`src/rtl/growing_avg_signed_pkg.sv`:
```
`default_nettype none
// ============================================================================
//  Module      : growing_avg_signed_pkg
//  Description : Shared defaults and helpers for the signed block averager.
//  Revision    : 1.0 - initial release
// ============================================================================
package growing_avg_signed_pkg;

  localparam int c_n_default        = 16;
  localparam int c_max_log2_default = 8;

  // Limit the requested log2 window length to what the accumulator supports.
  function automatic logic [7:0] clamp_log2(input logic [7:0] req,
                                            input logic [7:0] limit);
    return (req > limit) ? limit : req;
  endfunction

endpackage
`default_nettype wire

```
`src/rtl/growing_avg_signed_acc.sv`:
```
`default_nettype none
// ============================================================================
//  Module      : growing_avg_signed_acc
//  Description : Signed accumulator with sign-extended add and clear-on-add.
//                The combinational sum (acc + x) is exported so the parent can
//                form the window result on the same edge that closes it.
//  Revision    : 1.0 - initial release
// ============================================================================
module growing_avg_signed_acc #(
  parameter int N     = 16,
  parameter int ACC_W = 24
) (
  input  logic                    clk,
  input  logic                    rst_n,
  input  logic                    en,
  input  logic                    clear,
  input  logic signed [N-1:0]     x,
  output logic signed [ACC_W-1:0] sum
);

  logic signed [ACC_W-1:0] r_acc;
  logic signed [ACC_W-1:0] w_x_ext;

  assign w_x_ext = {{(ACC_W-N){x[N-1]}}, x};
  assign sum     = r_acc + w_x_ext;

  // Accumulate accepted samples; a closing sample restarts the sum at zero.
  always_ff @(posedge clk) begin
    if (!rst_n) begin
      r_acc <= '0;
    end else if (en) begin
      r_acc <= clear ? '0 : sum;
    end
  end

endmodule
`default_nettype wire

```
`src/rtl/growing_avg_signed.sv`:
```
`default_nettype none
// ============================================================================
//  Module      : growing_avg_signed
//  Description : Streaming block averager. Sums 2^n valid signed samples, then
//                emits floor(mean) with a one-cycle new_dat strobe and restarts
//                with a fresh, non-overlapping window.
//  Revision    : 1.0 - initial release
// ============================================================================
module growing_avg_signed
  import growing_avg_signed_pkg::*;
#(
  parameter int N        = c_n_default,
  parameter int MAX_LOG2 = c_max_log2_default
) (
  input  logic                clk,
  input  logic                rst_n,
  input  logic                valid,
  input  logic signed [N-1:0] x,
  input  logic [7:0]          N_AVGS_in,
  output logic                new_dat,
  output logic signed [N-1:0] y
);

  localparam int ACC_W = N + MAX_LOG2;
  localparam int CNT_W = MAX_LOG2 + 1;
  localparam logic [CNT_W-1:0] c_cnt_one = CNT_W'(1);

  logic [CNT_W-1:0]        r_cnt;
  logic [7:0]              r_n_lat;
  logic signed [N-1:0]     r_y;
  logic                    r_new;

  logic [7:0]              w_n_req;
  logic [7:0]              w_n_cur;
  logic                    w_first;
  logic                    w_last;
  logic [CNT_W-1:0]        w_target;
  logic signed [ACC_W-1:0] w_sum;
  logic signed [N-1:0]     w_mean;

  // The first sample of a window uses the live request; later samples use the
  // length captured with that first sample, so mid-window changes wait.
  assign w_n_req  = clamp_log2(N_AVGS_in, 8'(MAX_LOG2));
  assign w_first  = (r_cnt == '0);
  assign w_n_cur  = w_first ? w_n_req : r_n_lat;
  assign w_target = c_cnt_one << w_n_cur;
  assign w_last   = (r_cnt == (w_target - c_cnt_one));

  // Arithmetic shift floors toward -inf; the mean of N-bit values fits in N bits.
  assign w_mean   = N'(w_sum >>> w_n_cur);

  growing_avg_signed_acc #(
    .N     (N),
    .ACC_W (ACC_W)
  ) u_acc (
    .clk   (clk),
    .rst_n (rst_n),
    .en    (valid),
    .clear (w_last),
    .x     (x),
    .sum   (w_sum)
  );

  // Window bookkeeping, registered result and completion strobe.
  always_ff @(posedge clk) begin
    if (!rst_n) begin
      r_cnt   <= '0;
      r_n_lat <= '0;
      r_y     <= '0;
      r_new   <= 1'b0;
    end else begin
      r_new <= valid && w_last;
      if (valid) begin
        if (w_first) begin
          r_n_lat <= w_n_req;
        end
        r_cnt <= w_last ? '0 : (r_cnt + c_cnt_one);
        if (w_last) begin
          r_y <= w_mean;
        end
      end
    end
  end

  assign new_dat = r_new;
  assign y       = r_y;

endmodule
`default_nettype wire

```
`config.mk`:
```
export PLATFORM = ihp-sg13g2
export DESIGN_NAME = growing_avg_signed
export DESIGN_NICKNAME = d
export VERILOG_FILES = /design/src/rtl/growing_avg_signed_pkg.sv /design/src/rtl/growing_avg_signed_acc.sv /design/src/rtl/growing_avg_signed.sv
export SDC_FILE = /design/constraint.sdc
export NUM_CORES = 1
export LEC_CHECK = 0
export BUFFER_PORTS_ARGS = -buffer_cell sg13g2_buf_4
export CAP_MARGIN = 30
export CORE_ASPECT_RATIO = 0.75
export CORE_MARGIN = 18
export CORE_UTILIZATION = 30
export CTS_CLUSTER_SIZE = 6
export DETAILED_ROUTE_END_ITERATION = 12
export PLACE_DENSITY_LB_ADDON = 0.3
export SKIP_LAST_GASP = 1
export SLEW_MARGIN = 40
export SYNTH_ARGS = -nofsm -noshare
export SYNTH_HDL_FRONTEND = slang
export SYNTH_SLANG_ARGS = --single-unit
```
`constraint.sdc`:
```
create_clock -name clk -period 2.9 [get_ports clk]
set_clock_uncertainty 0.2 [all_clocks]
set_input_delay 0.29 -clock clk [delete_from_list [all_inputs] [get_ports clk]]
set_output_delay 0.29 -clock clk [all_outputs]
set_load 0.03 [all_outputs]
```
==> qor.yml, run 1 <==
status: "finished with violations"
violations: "fanout limit"
insertion_delay_ns: 0.31
yosysTopAreaCell: "dfrbpq_1"
fill_cells: 3119
fin_crit_sh: 0.939
grt_pass1_wl_um: 58500
metal4_length_um: 1530
root_buffer: "buf_8"
hpwl_um: 31500
route.metal3.wl_um: 19700
synth_mux_area_frac: 0.0514
netlist_area_um2: 13900
fp.coreArea_um2: 45900
cp_top_family: "compound AO/OA/AOI/OAI gates"
slowest_delay_ns: 0.31
crit_top_cell: "a221oi_1"
fin_nets: 1334
grt_start_max_net_pins: 17
drive_gt1_frac: 0.0641
synth_seq_area_share: 0.205
fin_tns_setup_ns: 0
tightestPinTransition_ns: 0.469
cap_violations: 0
relSlewSlack: 0.813
pwr-share-clk: 0.347
r2r_setup_slack_ns: 0.18
gp_congestion: 0.524
drtPass1Iterations: 5
power.switching_uw: 1010
grt_usage: 0.0804
seq_power_share: 0.347
path_clk_slew_ns: 0.03
synth_cells: 1174
synthFlopType: "dfrbpq_1"
synth-xor-area-share: 0.0534
ioPinCount: 44
synth_comb_area_leader: "simple AND/OR/NAND/NOR gates"
place_inst: 1282
cts.path.max_buffers: 2
seq_area_um2: 2840
antenna_cells: 0
required_ns: 2.88
leakagePower_uw: 1.94
synth_top_area_frac: 0.205
yosysUniqueCellTypes: 35
rsz0062_at_grt: "no"
finalMaxSlewViolations: 0
yosys.area_share.simple: 0.374
tap_cells: 0
worstPathMaxFanout: 6
intPower_uw: 2370
setup_viol: 0
ff2ff_path_depth: 13
worstHoldStart: "N_AVGS_in[0]"
p_comb_frac: 0.305
drv_fanout: 1
synth_compound_area_frac: 0.219
dieHeight_um: 222
viasPerCell: 6.69
wl_per_cell_um: 29.1
final_cells: 1311
peakVddDrop_mv: 2.81
synthTopCellsByArea: "dfrbpq_1, nor2_1, o21ai_1"
cp.arrival_ns: 2.70
ant_nets: 0
die-area_um2: 63200
multi_input_area_um2: 9690
metal2Wirelength_um: 16800
critPathBufInv: 2
ys_ff_latch: 58
powerDensity_nw_per_um2: 216
sw_frac_of_total: 0.299
hold_viol: 0
min_delay_path_depth: 5
cts_buffers: 17
drc_errors: 0
clock_sinks: 58
start_util: 0.302
synthToLayoutAreaGrowth_pct: 12.9
rr_startpoint: "u_acc.r_acc[4]$_SDFFE_PN0P_"
die_w_um: 284
power.total_uw: 3380
cp_slowest_cell: "a221oi_1"
cp_cell_sequence: "buf_1, a22oi_1, nand2_1, a21o_1, a221oi_1, a221oi_1, o21ai_1, nand2_1, a221oi_1, buf_1, nor2b_1, nor4_2, a21oi_1"
vias: 8768
synth_area_per_cell_um2: 11.8
final_util: 0.342
hold_ws_ns: 0.0399
drtIter0Drc: 492
htreeDepth: 4
routed_wl_um: 38200
endpoint_kind: "flop"
cts_tree: "built"
worstHoldEndpoint: "r_n_lat[0]$_SDFFE_PN0P_"
synth_most_common_cell: "nor2_1"
grt_pass1_vias: 8732
r2r-end: "y[7]$_SDFFE_PN0P_"
crit_type: "flop to flop"
fmax_mhz: 367
yosysWarnings: 1
antenna_found_initial: 0
grt_overflow: 0
worst_setup_path_start_kind: "flop"
rows: 49
fin_crit_ns: 2.72
io_buffers: 43
yosys-top-cells-count: "nor2_1, o21ai_1, nand2_1"
hold_path_class: "primary input to flop"
registers in the layout, summed over array words and instances, names as in the netlist:
signal and count:
r_cnt 9, new_dat 1, u_acc.r_acc 24, y 16, r_n_lat 8
final cells by class:
cell class / count / area share
clock buffers: 17 / 0.0478
clock inverters: 6 / 0.00208
inverters: 26 / 0.00903
multi-input cells: 950 / 0.619
flip-flops and latches: 58 / 0.181
tie cells: 58 / 0.0269
repair buffers: 196 / 0.114
power by group through the flow:
stage	logic, µW	clock network (µW)	registers (µW)
floorplan	774	0	1150
global placement	997	0	1180
detailed placement	997	0	1180
CTS	1000	1200	1170
global route	1120	1260	1180
finish	1030	1170	1170
cells in the final DEF (no fill, tap or decap), types with 2 or more instances in the layout:
| master | Yosys | routed |
|---|---|---|
| tiehi | 1 | 58 |
| and4_1 | 12 | 12 |
| buf_16 | 0 | 16 |
| a21o_1 | 27 | 27 |
| nand2_1 | 104 | 104 |
| nor3_1 | 46 | 46 |
| or3_1 | 14 | 14 |
| nor2b_1 | 23 | 23 |
| nand3b_1 | 18 | 18 |
| or4_1 | 13 | 13 |
| a221oi_1 | 44 | 44 |
| dfrbpq_1 | 58 | 58 |
| nand4_1 | 28 | 28 |
| nor2_1 | 136 | 136 |
| buf_1 | 88 | 135 |
| and2_1 | 48 | 48 |
| mux2_1 | 33 | 33 |
| xor2_1 | 20 | 20 |
| nand2b_1 | 17 | 17 |
| o21ai_1 | 108 | 108 |
| nand3_1 | 52 | 52 |
| nor4_1 | 15 | 14 |
| buf_2 | 39 | 15 |
| inv_1 | 26 | 32 |
| buf_4 | 8 | 44 |
| mux4_1 | 3 | 3 |
| or2_1 | 27 | 27 |
| a22oi_1 | 31 | 31 |
| xnor2_1 | 31 | 31 |
| a21oi_1 | 80 | 80 |
| and3_1 | 13 | 13 |
| nor4_2 | 4 | 5 |
| dlygate4sd3_1 | 0 | 2 |
cells by family (layout without fill, tap and decap cells):
family / Yosys count / after routing
buffers and inverters: 165 / 245
multiplexers: 36 / 36
AND/OR/NAND/NOR: 572 / 572
flip-flops: 58 / 58
XOR/XNOR: 51 / 51
other: 1 / 58
AO/OA/AOI/OAI: 291 / 291
through the flow:
step	instance area (µm²)	worst slack [ns]
after floorplan	14300	0.466
after CTS	15600	0.179
after global placement	14800	0.0747
after detailed placement	14800	0.114
final	15700	0.177
after global routing	15700	0.0101
tightest hold or removal path: cells and delay by family:
family | cells | cell delay, ns
AND/OR/NAND/NOR | 3 | 0.12
AO/OA/AOI/OAI | 1 | 0.04
buffers and inverters | 1 | 0.07
what timing repair did:
item	4_1_cts	5_1_grt
setup endpoints to repair	0	3
gates resized for setup	0	1
hold endpoints to repair	6	0
hold buffers	2	0
setup buffers	0	4
per-layer routing:
layer	up-vias	part of all wire	GRT usage
Metal3	266	0.52	0.150
Metal5	-	0.0036	0.000544
Metal4	10	0.040	0.000907
Metal2	4095	0.44	0.172
Metal1	4397	-	-
worst max path at each step:
stage	start	endpoint	slack (ns)	cells after the start
2_1_floorplan	x[11]	y[3]$_SDFFE_PN0P_	0.47	14
3_3_place_gp	x[1]	y[3]$_SDFFE_PN0P_	0.07	14
3_5_place_dp	N_AVGS_in[6]	y[6]$_SDFFE_PN0P_	0.11	15
4_1_cts	r_cnt[0]$_SDFFE_PN0P_	y[2]$_SDFFE_PN0P_	0.18	13
5_1_grt	u_acc.r_acc[4]$_SDFFE_PN0P_	y[7]$_SDFFE_PN0P_	0.01	13
6_report	u_acc.r_acc[4]$_SDFFE_PN0P_	y[7]$_SDFFE_PN0P_	0.18	13
(Power assumes the default switching activity.)
==> run 2, diff against run 1 <==
--- a/config.mk
+++ b/config.mk
@@ -12,7 +12,7 @@
 export CORE_UTILIZATION = 30
 export CTS_CLUSTER_SIZE = 6
 export DETAILED_ROUTE_END_ITERATION = 12
-export PLACE_DENSITY_LB_ADDON = 0.3
+export PLACE_DENSITY = 0.46
 export SKIP_LAST_GASP = 1
 export SLEW_MARGIN = 40
 export SYNTH_ARGS = -nofsm -noshare
==> constraint.sdc (replaced) <==
create_clock -name clk -period 3.3 [get_ports clk]
set_clock_uncertainty 0.2 [all_clocks]
set_input_delay 0.33 -clock clk [delete_from_list [all_inputs] [get_ports clk]]
set_output_delay 0.33 -clock clk [all_outputs]
set_load 0.03 [all_outputs]
==> run 2 against run 1 <==
Net effect:
- the run still ends with fanout limit unresolved
- sequential share of layout area is 0.33 points higher
- cell area down 1.8%
- register-to-register slack is essentially flat
- flip-flop and latch count did not move
- via count shrank 3.1%
- clock-buffer cell count stayed put
- first-iteration DRC count fell by 17%
- cell count decreased by 2.4%
- global-route usage grew 0.34 points
- wire length up 3.5%
- largest power group is now the clock network
- highest routed layer unchanged
==> qor.yml, run 2 (synthesized netlist as in run 1, its figures left out) <==
finalMaxSlewViolations: 0  # unchanged
largest_register_ffs: 24  # unchanged
endpoint_kind: "flop"
drtPass1Iterations: 5  # unchanged
rows: 49  # unchanged
fmax_mhz: 320  # -13%
tightestPinTransition_ns: 0.482  # +0.0126 ns
worst_setup_path_start_kind: "flop"
postCtsSetupRepairBufs: 0  # unchanged
cp.arrival_ns: 3.10  # +0.40 ns
grt_pass1_vias: 8908  # +2.0%
seq_area_um2: 2840  # unchanged
cts_tree: "built"
htreeDepth: 4  # unchanged
die_w_um: 284  # unchanged
ant_nets: 0  # unchanged
tap_cells: 0  # unchanged
slowest_delay_ns: 0.49  # +0.18 ns
io_buffers: 43  # unchanged
die-area_um2: 63200  # unchanged
clock_sinks: 58  # unchanged
hold_viol: 0  # unchanged
crit_type: "flop to flop"
synthToLayoutAreaGrowth_pct: 10.9
top_register: "u_acc.r_acc"
cts.path.max_buffers: 2  # unchanged
viasPerCell: 6.63  # -0.80%
drc_errors: 0  # unchanged
use_metal4: 0.00174  # +0.000837
use_metal2: 0.177  # +0.00488
drive_gt1_frac: 0.0547  # -0.00939
fp.coreArea_um2: 45900  # unchanged
rsz0062_at_grt: "no"
critPathBufInv: 1  # -1
hpwl_um: 32400  # +3.0%
crit_top_cell: "a221oi_1"
fin_crit_ns: 3.13  # +0.402 ns
worstPathMaxFanout: 7  # +1
fin_tns_setup_ns: 0  # unchanged
relSlewSlack: 0.808  # -0.00503
setup_viol: 0  # unchanged
grt_usage: 0.0838  # +0.00340
gp_congestion: 0.515  # -1.7%
path_clk_slew_ns: 0.03  # about the same
hold_path_class: "primary input to flop"
layout_commonest_cell: "nor2_1"
cap_violations: 0  # unchanged
antenna_cells: 0  # unchanged
status: "finished with violations"
grt_pass1_wl_um: 60900  # +4.1%
wl_per_cell_um: 30.9  # +6.0%
peakVddDrop_mv: 7.55  # +170%
use_metal3: 0.158  # +0.00810
cp_top_family: "compound AO/OA/AOI/OAI gates"
start_util: 0.302  # unchanged
ioPinCount: 44  # unchanged
power.total_uw: 2980  # -12%
insertion_delay_ns: 0.30  # about the same
fin_crit_sh: 0.947  # +0.00809
dieHeight_um: 222  # unchanged
cp_slowest_cell: "a221oi_1"
hold_buffers: 0  # -2
final_cell_mix: "nor2_1, buf_1, o21ai_1"
cts_buffers: 17  # unchanged
grt_overflow: 0  # unchanged
required_ns: 3.27  # +0.39 ns
grt_busiest_layer: "Metal2"
powerDensity_nw_per_um2: 194  # -10%
fin_nets: 1303  # -2.3%
antenna_found_initial: 0  # unchanged
post_cts_resized: 0  # unchanged
multi_input_area_um2: 9680  # -0.11%
fill_cells: 3202  # +2.7%
routed_wl_um: 39500  # +3.5%
root_buffer: "buf_8"
vias: 8492  # -3.1%
drtIter0Drc: 410  # -17%
cp_cell_sequence: "xnor2_1, nor4_2, a221oi_1, buf_1, mux2_1, a22oi_1, nand3_1, a221oi_1, nand3_1, a221oi_1, a21oi_1"
leakagePower_uw: 1.94  # +0.20%
grt_start_max_net_pins: 17  # unchanged
violations: "fanout limit"
drv_fanout: 1  # unchanged
==> run 2: layout make-up <==
| class | instances | area share |
|---|---|---|
| clock inverter | 6 | 0.00212 |
| inverter | 26 | 0.00920 |
| tie | 58 | 0.0274 |
| multi-input combinational | 950 | 0.629 |
| sequential | 58 | 0.185 |
| timing repair buffer | 165 | 0.0985 |
| clock buffer | 17 | 0.0487 |
==> run 2: worst min-delay path: cells and delay by family <==
kind	cells	cell delay, ns
buf+inv	1	0.08
compound gates	1	0.04
simple gates	1	0.03
==> run 2: worst paths after layout <==
check | from | endpoint | slack [ns] | cells past startpoint
setup reg to reg | u_acc.r_acc[14]$_SDFFE_PN0P_ | y[1]$_SDFFE_PN0P_ | 0.17 | 11
hold / removal | rst_n | y[12]$_SDFFE_PN0P_ | 0.02 | 3
setup / recovery | u_acc.r_acc[14]$_SDFFE_PN0P_ | y[1]$_SDFFE_PN0P_ | 0.17 | 11
hold reg to reg | r_n_lat[7]$_SDFFE_PN0P_ | r_n_lat[7]$_SDFFE_PN0P_ | 0.10 | 1
==> run 2: through the flow <==
stage               area, µm²  utilization  setup WS [ns]  cells  hold slack, ns
detailed placement      14600        0.318          0.186   1257          0.0957
CTS                     15400        0.335          0.314   1280         0.00259
global placement        14600        0.318          0.169   1257          0.0955
global route            15400        0.335         0.0652   1280         0.00400
finish                  15400        0.335          0.174   1280          0.0152
floorplan               14300            -          0.826   1231          0.0752
==> run 2: where the power goes <==
part / internal, µW / switching, µW
Sequential: 998 / 31.3
Combinational: 336 / 572
Clock: 731 / 314
Total: 2070 / 917
==> run 2: routing by layer <==
layer / vias to the layer above / wire length [µm]
Metal5: - / 7
Metal4: 4 / 1040
Metal3: 195 / 20700
Metal2: 3967 / 17800
Metal1: 4326 / -
